**src/rtl/nim_score_display_if.sv**
```systemverilog
// Button/display bus of the N-player score-and-display block.
// The game side drives the buttons and clear; the display side returns
// the segment/anode drive plus the packed BCD scores and game result.
interface nim_score_display_if #(
    parameter int N_PLAYERS         = 2,
    parameter int DIGITS_PER_PLAYER = 2
);
    localparam int NUM_DIGITS = N_PLAYERS * DIGITS_PER_PLAYER;

    logic [N_PLAYERS-1:0]    i_btn;
    logic                    i_clr;
    logic [6:0]              o_seg;
    logic                    o_dp;
    logic [NUM_DIGITS-1:0]   o_an;
    logic [NUM_DIGITS*4-1:0] o_score;
    logic                    o_done;
    logic [1:0]              o_winner;

    modport master (
        output i_btn, i_clr,
        input  o_seg, o_dp, o_an, o_score, o_done, o_winner
    );

    modport slave (
        input  i_btn, i_clr,
        output o_seg, o_dp, o_an, o_score, o_done, o_winner
    );
endinterface

```
**src/rtl/nim_score_display.sv**
```systemverilog
// N-player button scoreboard: per-player synchroniser, debouncer and BCD
// press counter with win detection, plus a scanned active-low 7-segment
// display that time-multiplexes every player's digits.
module nim_score_display #(
    parameter int N_PLAYERS         = 2,
    parameter int DIGITS_PER_PLAYER = 2,
    parameter int DEBOUNCE_CNT      = 1000000,
    parameter int REFRESH_CNT       = 100000,
    parameter int WIN_SCORE         = 21,
    parameter bit WRAP              = 1'b0
) (
    input  logic              clk,
    input  logic              rst,
    nim_score_display_if.slave bus
);
    localparam int NUM_DIGITS = N_PLAYERS * DIGITS_PER_PLAYER;
    localparam int PW         = DIGITS_PER_PLAYER * 4;
    localparam int SW         = NUM_DIGITS * 4;
    localparam int DB_W       = (DEBOUNCE_CNT > 1) ? $clog2(DEBOUNCE_CNT) : 1;
    localparam int RF_W       = (REFRESH_CNT > 1) ? $clog2(REFRESH_CNT) : 1;
    localparam int IDX_W      = (NUM_DIGITS > 1) ? $clog2(NUM_DIGITS) : 1;

    localparam logic [DB_W-1:0]  DB_MAX  = DB_W'(DEBOUNCE_CNT - 1);
    localparam logic [RF_W-1:0]  RF_MAX  = RF_W'(REFRESH_CNT - 1);
    localparam logic [IDX_W-1:0] IDX_MAX = IDX_W'(NUM_DIGITS - 1);

    // Decimal value to packed BCD, LSD in the low nibble.
    function automatic logic [PW-1:0] to_bcd(input int value);
        logic [PW-1:0] r;
        int v;
        r = '0;
        v = value;
        for (int d = 0; d < DIGITS_PER_PLAYER; d++) begin
            r[d*4 +: 4] = 4'(v % 10);
            v = v / 10;
        end
        return r;
    endfunction

    localparam logic [PW-1:0] WIN_BCD = to_bcd(WIN_SCORE);

    // BCD +1 with ripple carry; the carry out of the top digit is dropped,
    // which gives the 99..9 -> 00..0 wrap for free.
    function automatic logic [PW-1:0] bcd_inc(input logic [PW-1:0] v);
        logic [PW-1:0] r;
        logic carry;
        r = v;
        carry = 1'b1;
        for (int d = 0; d < DIGITS_PER_PLAYER; d++) begin
            if (carry) begin
                if (r[d*4 +: 4] == 4'd9) begin
                    r[d*4 +: 4] = 4'd0;
                end else begin
                    r[d*4 +: 4] = r[d*4 +: 4] + 4'd1;
                    carry = 1'b0;
                end
            end
        end
        return r;
    endfunction

    // Active-low segment pattern {a,b,c,d,e,f,g}; anything non-BCD is blank.
    function automatic logic [6:0] seg_decode(input logic [3:0] digit);
        logic [6:0] s;
        case (digit)
            4'd0:    s = 7'b0000001;
            4'd1:    s = 7'b1001111;
            4'd2:    s = 7'b0010010;
            4'd3:    s = 7'b0000110;
            4'd4:    s = 7'b1001100;
            4'd5:    s = 7'b0100100;
            4'd6:    s = 7'b0100000;
            4'd7:    s = 7'b0001111;
            4'd8:    s = 7'b0000000;
            4'd9:    s = 7'b0000100;
            default: s = 7'h7F;
        endcase
        return s;
    endfunction

    logic [N_PLAYERS-1:0] sync1;
    logic [N_PLAYERS-1:0] sync2;
    logic [N_PLAYERS-1:0] deb;
    logic [N_PLAYERS-1:0] press;
    logic [DB_W-1:0]      db_cnt [N_PLAYERS];

    logic [SW-1:0]        score_q;
    logic [SW-1:0]        score_d;
    logic                 done_q;
    logic                 done_d;
    logic [1:0]           winner_q;
    logic [1:0]           winner_d;

    logic [RF_W-1:0]      refresh_cnt;
    logic                 tick;
    logic                 active;
    logic [IDX_W-1:0]     scan_idx;
    logic [IDX_W-1:0]     cur_idx;
    logic [IDX_W-1:0]     sel;
    logic                 disp_on;
    logic [3:0]           digit;
    logic [IDX_W-1:0]     dp_digit;

    logic [NUM_DIGITS-1:0] an_q;
    logic [6:0]           seg_q;
    logic                 dp_q;

    // Two-flop synchroniser for the raw asynchronous buttons.
    always_ff @(posedge clk or negedge rst) begin
        if (!rst) begin
            sync1 <= '0;
            sync2 <= '0;
        end else begin
            sync1 <= bus.i_btn;
            sync2 <= sync1;
        end
    end

    // Debounce: a level must differ for DEBOUNCE_CNT cycles in a row to be accepted; a rising acceptance emits a one-cycle press.
    always_ff @(posedge clk or negedge rst) begin
        if (!rst) begin
            deb   <= '0;
            press <= '0;
            for (int p = 0; p < N_PLAYERS; p++) begin
                db_cnt[p] <= '0;
            end
        end else begin
            for (int p = 0; p < N_PLAYERS; p++) begin
                press[p] <= 1'b0;
                if (sync2[p] != deb[p]) begin
                    if (db_cnt[p] == DB_MAX) begin
                        deb[p]    <= sync2[p];
                        press[p]  <= sync2[p];
                        db_cnt[p] <= '0;
                    end else begin
                        db_cnt[p] <= db_cnt[p] + 1'b1;
                    end
                end else begin
                    db_cnt[p] <= '0;
                end
            end
        end
    end

    // Next score/result: clear wins over presses; presses are frozen once the game is over.
    always_comb begin
        score_d  = score_q;
        done_d   = done_q;
        winner_d = winner_q;
        if (bus.i_clr) begin
            score_d  = '0;
            done_d   = 1'b0;
            winner_d = 2'd0;
        end else if (WRAP || !done_q) begin
            for (int p = 0; p < N_PLAYERS; p++) begin
                if (press[p] && (WRAP || score_q[p*PW +: PW] != WIN_BCD)) begin
                    score_d[p*PW +: PW] = bcd_inc(score_q[p*PW +: PW]);
                end
            end
            if (!WRAP) begin
                for (int p = N_PLAYERS - 1; p >= 0; p--) begin
                    if (score_d[p*PW +: PW] == WIN_BCD) begin
                        done_d   = 1'b1;
                        winner_d = 2'(p);
                    end
                end
            end
        end
    end

    // Score and game-result registers.
    always_ff @(posedge clk or negedge rst) begin
        if (!rst) begin
            score_q  <= '0;
            done_q   <= 1'b0;
            winner_q <= 2'd0;
        end else begin
            score_q  <= score_d;
            done_q   <= done_d;
            winner_q <= winner_d;
        end
    end

    // Refresh timer; each terminal count lights the digit at scan_idx on the next clock and moves the scan on.
    always_ff @(posedge clk or negedge rst) begin
        if (!rst) begin
            refresh_cnt <= '0;
            tick        <= 1'b0;
            active      <= 1'b0;
            scan_idx    <= '0;
            cur_idx     <= '0;
        end else begin
            if (refresh_cnt == RF_MAX) begin
                refresh_cnt <= '0;
                tick        <= 1'b1;
            end else begin
                refresh_cnt <= refresh_cnt + 1'b1;
                tick        <= 1'b0;
            end
            if (tick) begin
                cur_idx  <= scan_idx;
                active   <= 1'b1;
                scan_idx <= (scan_idx == IDX_MAX) ? '0 : scan_idx + 1'b1;
            end
        end
    end

    // Digit selected for the display registers and the digit that carries the winner's point.
    always_comb begin
        sel      = tick ? scan_idx : cur_idx;
        disp_on  = active | tick;
        digit    = score_q[{sel, 2'b00} +: 4];
        dp_digit = IDX_W'(int'(winner_q) * DIGITS_PER_PLAYER);
    end

    // Registered display drive; blank until the first digit is enabled.
    always_ff @(posedge clk or negedge rst) begin
        if (!rst) begin
            an_q  <= '1;
            seg_q <= 7'h7F;
            dp_q  <= 1'b1;
        end else begin
            an_q  <= disp_on ? ~(NUM_DIGITS'(1) << sel) : '1;
            seg_q <= disp_on ? seg_decode(digit) : 7'h7F;
            dp_q  <= (disp_on && done_q && sel == dp_digit) ? 1'b0 : 1'b1;
        end
    end

    assign bus.o_an     = an_q;
    assign bus.o_seg    = seg_q;
    assign bus.o_dp     = dp_q;
    assign bus.o_score  = score_q;
    assign bus.o_done   = done_q;
    assign bus.o_winner = winner_q;
endmodule

```
**src/flat_wrapper.sv**
```systemverilog
// flat-port wrapper written by rule: the top's interface ports become plain ports
module nim_score_display_flat 
#(
    parameter int N_PLAYERS         = 2,
    parameter int DIGITS_PER_PLAYER = 2,
    parameter int DEBOUNCE_CNT      = 1000000,
    parameter int REFRESH_CNT       = 100000,
    parameter int WIN_SCORE         = 21,
    parameter bit WRAP              = 1'b0
)
  (clk, rst, bus_i_btn, bus_i_clr, bus_o_seg, bus_o_dp, bus_o_an, bus_o_score, bus_o_done, bus_o_winner);
  nim_score_display_if #(.N_PLAYERS(N_PLAYERS), .DIGITS_PER_PLAYER(DIGITS_PER_PLAYER)) bus_i ();
  input  logic clk;
  input  logic rst;
  input wire logic [$bits(bus_i.i_btn)-1:0] bus_i_btn;
  input wire logic [$bits(bus_i.i_clr)-1:0] bus_i_clr;
  output wire logic [$bits(bus_i.o_seg)-1:0] bus_o_seg;
  output wire logic [$bits(bus_i.o_dp)-1:0] bus_o_dp;
  output wire logic [$bits(bus_i.o_an)-1:0] bus_o_an;
  output wire logic [$bits(bus_i.o_score)-1:0] bus_o_score;
  output wire logic [$bits(bus_i.o_done)-1:0] bus_o_done;
  output wire logic [$bits(bus_i.o_winner)-1:0] bus_o_winner;
  assign bus_i.i_btn = bus_i_btn;
  assign bus_i.i_clr = bus_i_clr;
  assign bus_o_seg = bus_i.o_seg;
  assign bus_o_dp = bus_i.o_dp;
  assign bus_o_an = bus_i.o_an;
  assign bus_o_score = bus_i.o_score;
  assign bus_o_done = bus_i.o_done;
  assign bus_o_winner = bus_i.o_winner;
  nim_score_display #(.N_PLAYERS(N_PLAYERS), .DIGITS_PER_PLAYER(DIGITS_PER_PLAYER), .DEBOUNCE_CNT(DEBOUNCE_CNT), .REFRESH_CNT(REFRESH_CNT), .WIN_SCORE(WIN_SCORE), .WRAP(WRAP)) u_core (.clk(clk), .rst(rst), .bus(bus_i));
endmodule
```
**config.mk**
```make
export PLATFORM = asap7
export DESIGN_NAME = nim_score_display_flat
export DESIGN_NICKNAME = d
export VERILOG_FILES = /design/src/rtl/nim_score_display_if.sv /design/src/rtl/nim_score_display.sv /design/src/flat_wrapper.sv
export SDC_FILE = /design/constraint.sdc
export NUM_CORES = 1
export LEC_CHECK = 0
export BUFFER_PORTS_ARGS = -buffer_cell BUFx2_ASAP7_75t_R
export CAP_MARGIN = 10
export CORE_MARGIN = 2.5
export CORE_UTILIZATION = 55
export CORNER = TC
export CTS_CLUSTER_SIZE = 20
export DETAILED_ROUTE_END_ITERATION = 8
export PLACE_DENSITY = 0.8
export SLEW_MARGIN = 20
export SYNTH_ARGS = -nofsm -noshare
export SYNTH_HDL_FRONTEND = slang
export SYNTH_SLANG_ARGS = --single-unit
export TNS_END_PERCENT = 30
```
**constraint.sdc**
```tcl
# times in ps, capacitances in fF
create_clock -name clk -period 345 [get_ports clk]
set_input_delay 69 -clock clk [delete_from_list [all_inputs] [get_ports clk]]
set_output_delay 69 -clock clk [all_outputs]
set_load 3 [all_outputs]
```
==> results.json <==
{
  "dr.pass1.iters": 4,
  "setup_tns_ps": 0,
  "outcome": "finished, final reports clean",
  "hold_class": "in2async",
  "initial_core_util": 0.5672,
  "h-tree-depth": 3,
  "synth_comb_area_leader": "simple AND/OR/NAND/NOR gates",
  "final.period_utilization": 0.9799,
  "antenna_left": 0,
  "rows": 43,
  "synth_seq_area_share": 0.4894,
  "rsz0062_at_grt": "no",
  "clock_latency_ps": 70,
  "total_power_uw": 429.4,
  "synth-xor-area-share": 0.04752,
  "yosys.area_share.simple": 0.2572,
  "wl_m2_um": 504,
  "finClkSkew_ps": 6.435,
  "dieArea_um2": 286.5,
  "synth_area_per_cell_um2": 0.1510,
  "routed_via_density": 6.917,
  "min_period_ps": 338.1,
  "cts_buffer_depth": 2,
  "grt_pass1_wl_um": 2286,
  "cts_resized": 0,
  "grtUsagem3": 0.1308,
  "crit_arrival_ps": 389,
  "overflow": 0,
  "wl_per_cell_um": 1.820,
  "layout-drive-gt1-share": 0.2847,
  "fin_ws_ps": 6.929,
  "synth-compound-area-share": 0.1545,
  "worstSetupPathType": "reg2reg",
  "die_h_um": 16.93,
  "core_area_um2": 137.9,
  "clk_pin_slew_ps": 32,
  "m4_length_um": 118,
  "post-dp-hpwl_um": 1044,
  "p_leak_uw": 0.07341,
  "dr_wl_m3_um": 761,
  "drcViolationCount": 0,
  "cts-root-buf": "BUFx4",
  "postRouteWirelength_um": 1403,
  "hold_viol": 0,
  "drv_cap": 0,
  "ios": 36,
  "relSlewSlack": 0.6857,
  "max_freq_mhz": 2958,
  "synth-seq-cells": 101,
  "finalSetupViolCount": 0,
  "critPathCaptureType": "register",
  "port_buffers": 34,
  "holdWs_ps": 7.601,
  "crit_required_ps": 395,
  "syn_to_final_growth_pct": 16.87,
  "synth_warnings": 1,
  "vias": 5333,
  "grt_max_degree": 52,
  "critical_path.startpoint_type": "register",
  "grt_pass1_vias": 4837,
  "synth_cells": 518,
  "ys_types": 32,
  "cts_made_buffers": 9,
  "use_m4": 0.02142,
  "drt_iter0_drc": 139,
  "place_ws_ps": 8.152,
  "worst_pin_slew_ps": 100.6,
  "clkSinkCount": 101,
  "die_x_um": 16.93,
  "fin_nets": 685,
  "slew_viol_final": 0,
  "post-route-util": 0.6629,
  "place_congestion": 0.5454,
  "pwr_density_cell_nw_per_um2": 4697,
  "ir_drop_mv": 2.168,
  "cp_max_fo": 5,
  "grt_use_total": 0.06025,
  "syn_area_um2": 78.24,
  "antennaDiodeCount": 0,
  "top_usage_layer": "M3",
  "synth_fa_ha_area_frac": 0,
  "m2_usage": 0.1281,
  "cts_tree": "done",
  "final_cell_mix": "DFFASRHQNx1, TIEHIx1, INVx1"
}
[report_power, final]
part,switching [uW],leakage [uW],internal [uW]
Clock,123,0.00197,66.5
Sequential,1.34,0.0154,210
Combinational,21.7,0.0560,7.39
Total,146,0.0734,284
[logic make-up (layout without fill, tap and decap cells)]
group / after synthesis / in the layout
AOI/OAI and AO/OA: 97 / 97
xor gates and xnor gates: 23 / 23
buffers and inverters: 74 / 141
DFF: 101 / 101
other: 2 / 102
and+or+nand+nor: 221 / 221
[timing repair]
action / 4_1_cts / 5_1_grt
setup buffers: 0 / 4
hold buffers: 2 / 0
endpoints found under the hold margin: 2 / 0
endpoints found under the setup margin: 0 / 3
[synthesized netlist by cell type]
cell type | instances | area [um^2]
DFFASRHQNx1 | 101 | 38.29
INVx1 | 51 | 2.231
AND3x1 | 45 | 3.937
NAND2x1 | 45 | 3.937
OR3x1 | 35 | 3.062
AND2x2 | 27 | 2.362
OAI21x1 | 20 | 2.333
BUFx2 | 19 | 1.385
AO21x1 | 18 | 1.575
OA211x2 | 17 | 1.983
OA21x2 | 16 | 1.633
OR2x2 | 16 | 1.400
AND4x1 | 14 | 1.429
NOR2x1 | 14 | 1.225
XOR2x2 | 14 | 2.245
OR4x1 | 13 | 1.327
AO211x2 | 8 | 1.866
AOI211x1 | 8 | 1.400
XNOR2x2 | 7 | 1.123
AND5x1 | 6 | 0.6998
AOI21x1 | 5 | 0.5832
OR5x1 | 5 | 0.5832
BUFx3 | 3 | 0.2624
AO221x1 | 2 | 0.2916
XNOR2x1 | 2 | 0.3499
AO22x1 | 1 | 0.1312
AOI22x1 | 1 | 0.1458
INVx2 | 1 | 0.05832
NAND3x1 | 1 | 0.1604
OAI22x1 | 1 | 0.1458
TIEHIx1 | 1 | 0.04374
TIELOx1 | 1 | 0.04374
[state kept, by name, summed over array words and instances, names as in the netlist]
name,count
u_core.tick,1
u_core.bus.o_seg,7
u_core.deb,2
u_core.sync1,2
u_core.active,1
u_core.bus.o_score,16
u_core.scan_idx,2
u_core.bus.o_done,1
u_core.sync2,2
u_core.bus.o_an,4
u_core.refresh_cnt,17
u_core.press,2
u_core.bus.o_winner,1
u_core.bus.o_dp,1
u_core.cur_idx,2
u_core.db_cnt,40
[final cells by class]
| class | instances | area, um^2 |
|---|---|---|
| fill | 675 | 46.50 |
| sequential | 101 | 38.29 |
| multi-input combinational | 341 | 35.93 |
| timing repair buffer | 73 | 6.109 |
| tie | 102 | 4.461 |
| tap | 86 | 2.508 |
| inverter | 52 | 2.289 |
| clock buffer | 10 | 1.094 |
| clock inverter | 6 | 0.7582 |
[critical path, cell delays in order (launching register included)]
cell and delay [ps]:
DFFASRHQNx1 73, OR5x1 52, OR4x1 44, OR4x1 55, OR3x1 40, XOR2x2 35
AND2x2 19
[stage by stage]
| step | cell area, um^2 | std cells |
|---|---|---|
| global route | 91.43 | 771 |
| global placement | 88.97 | 749 |
| finish | 91.43 | 771 |
| floorplan | 82.61 | 618 |
| detailed placement | 88.97 | 749 |
| CTS | 90.96 | 767 |
[metal layers]
metal	share of wire	vias to the layer above
M7	0	-
M6	0	0
M5	0.013	0
M4	0.084	32
M3	0.54	290
M2	0.36	3005
M1	-	2006
[worst paths after layout]
check	start	endpoint	slack (ps)	cells after the start
max	u_core.db_cnt[23]	u_core.db_cnt[38]	7	6
min	rst	u_core.tick	8	1
max reg2reg	u_core.db_cnt[23]	u_core.db_cnt[38]	7	6
min reg2reg	u_core.sync1[1]	u_core.sync2[1]	46	1
max in group asynchronous	rst	u_core.db_cnt[31]	238	2
min in group clk	bus_i_btn[0]	u_core.sync1[0]	16	2
Power figures use the tool's default switching activity.
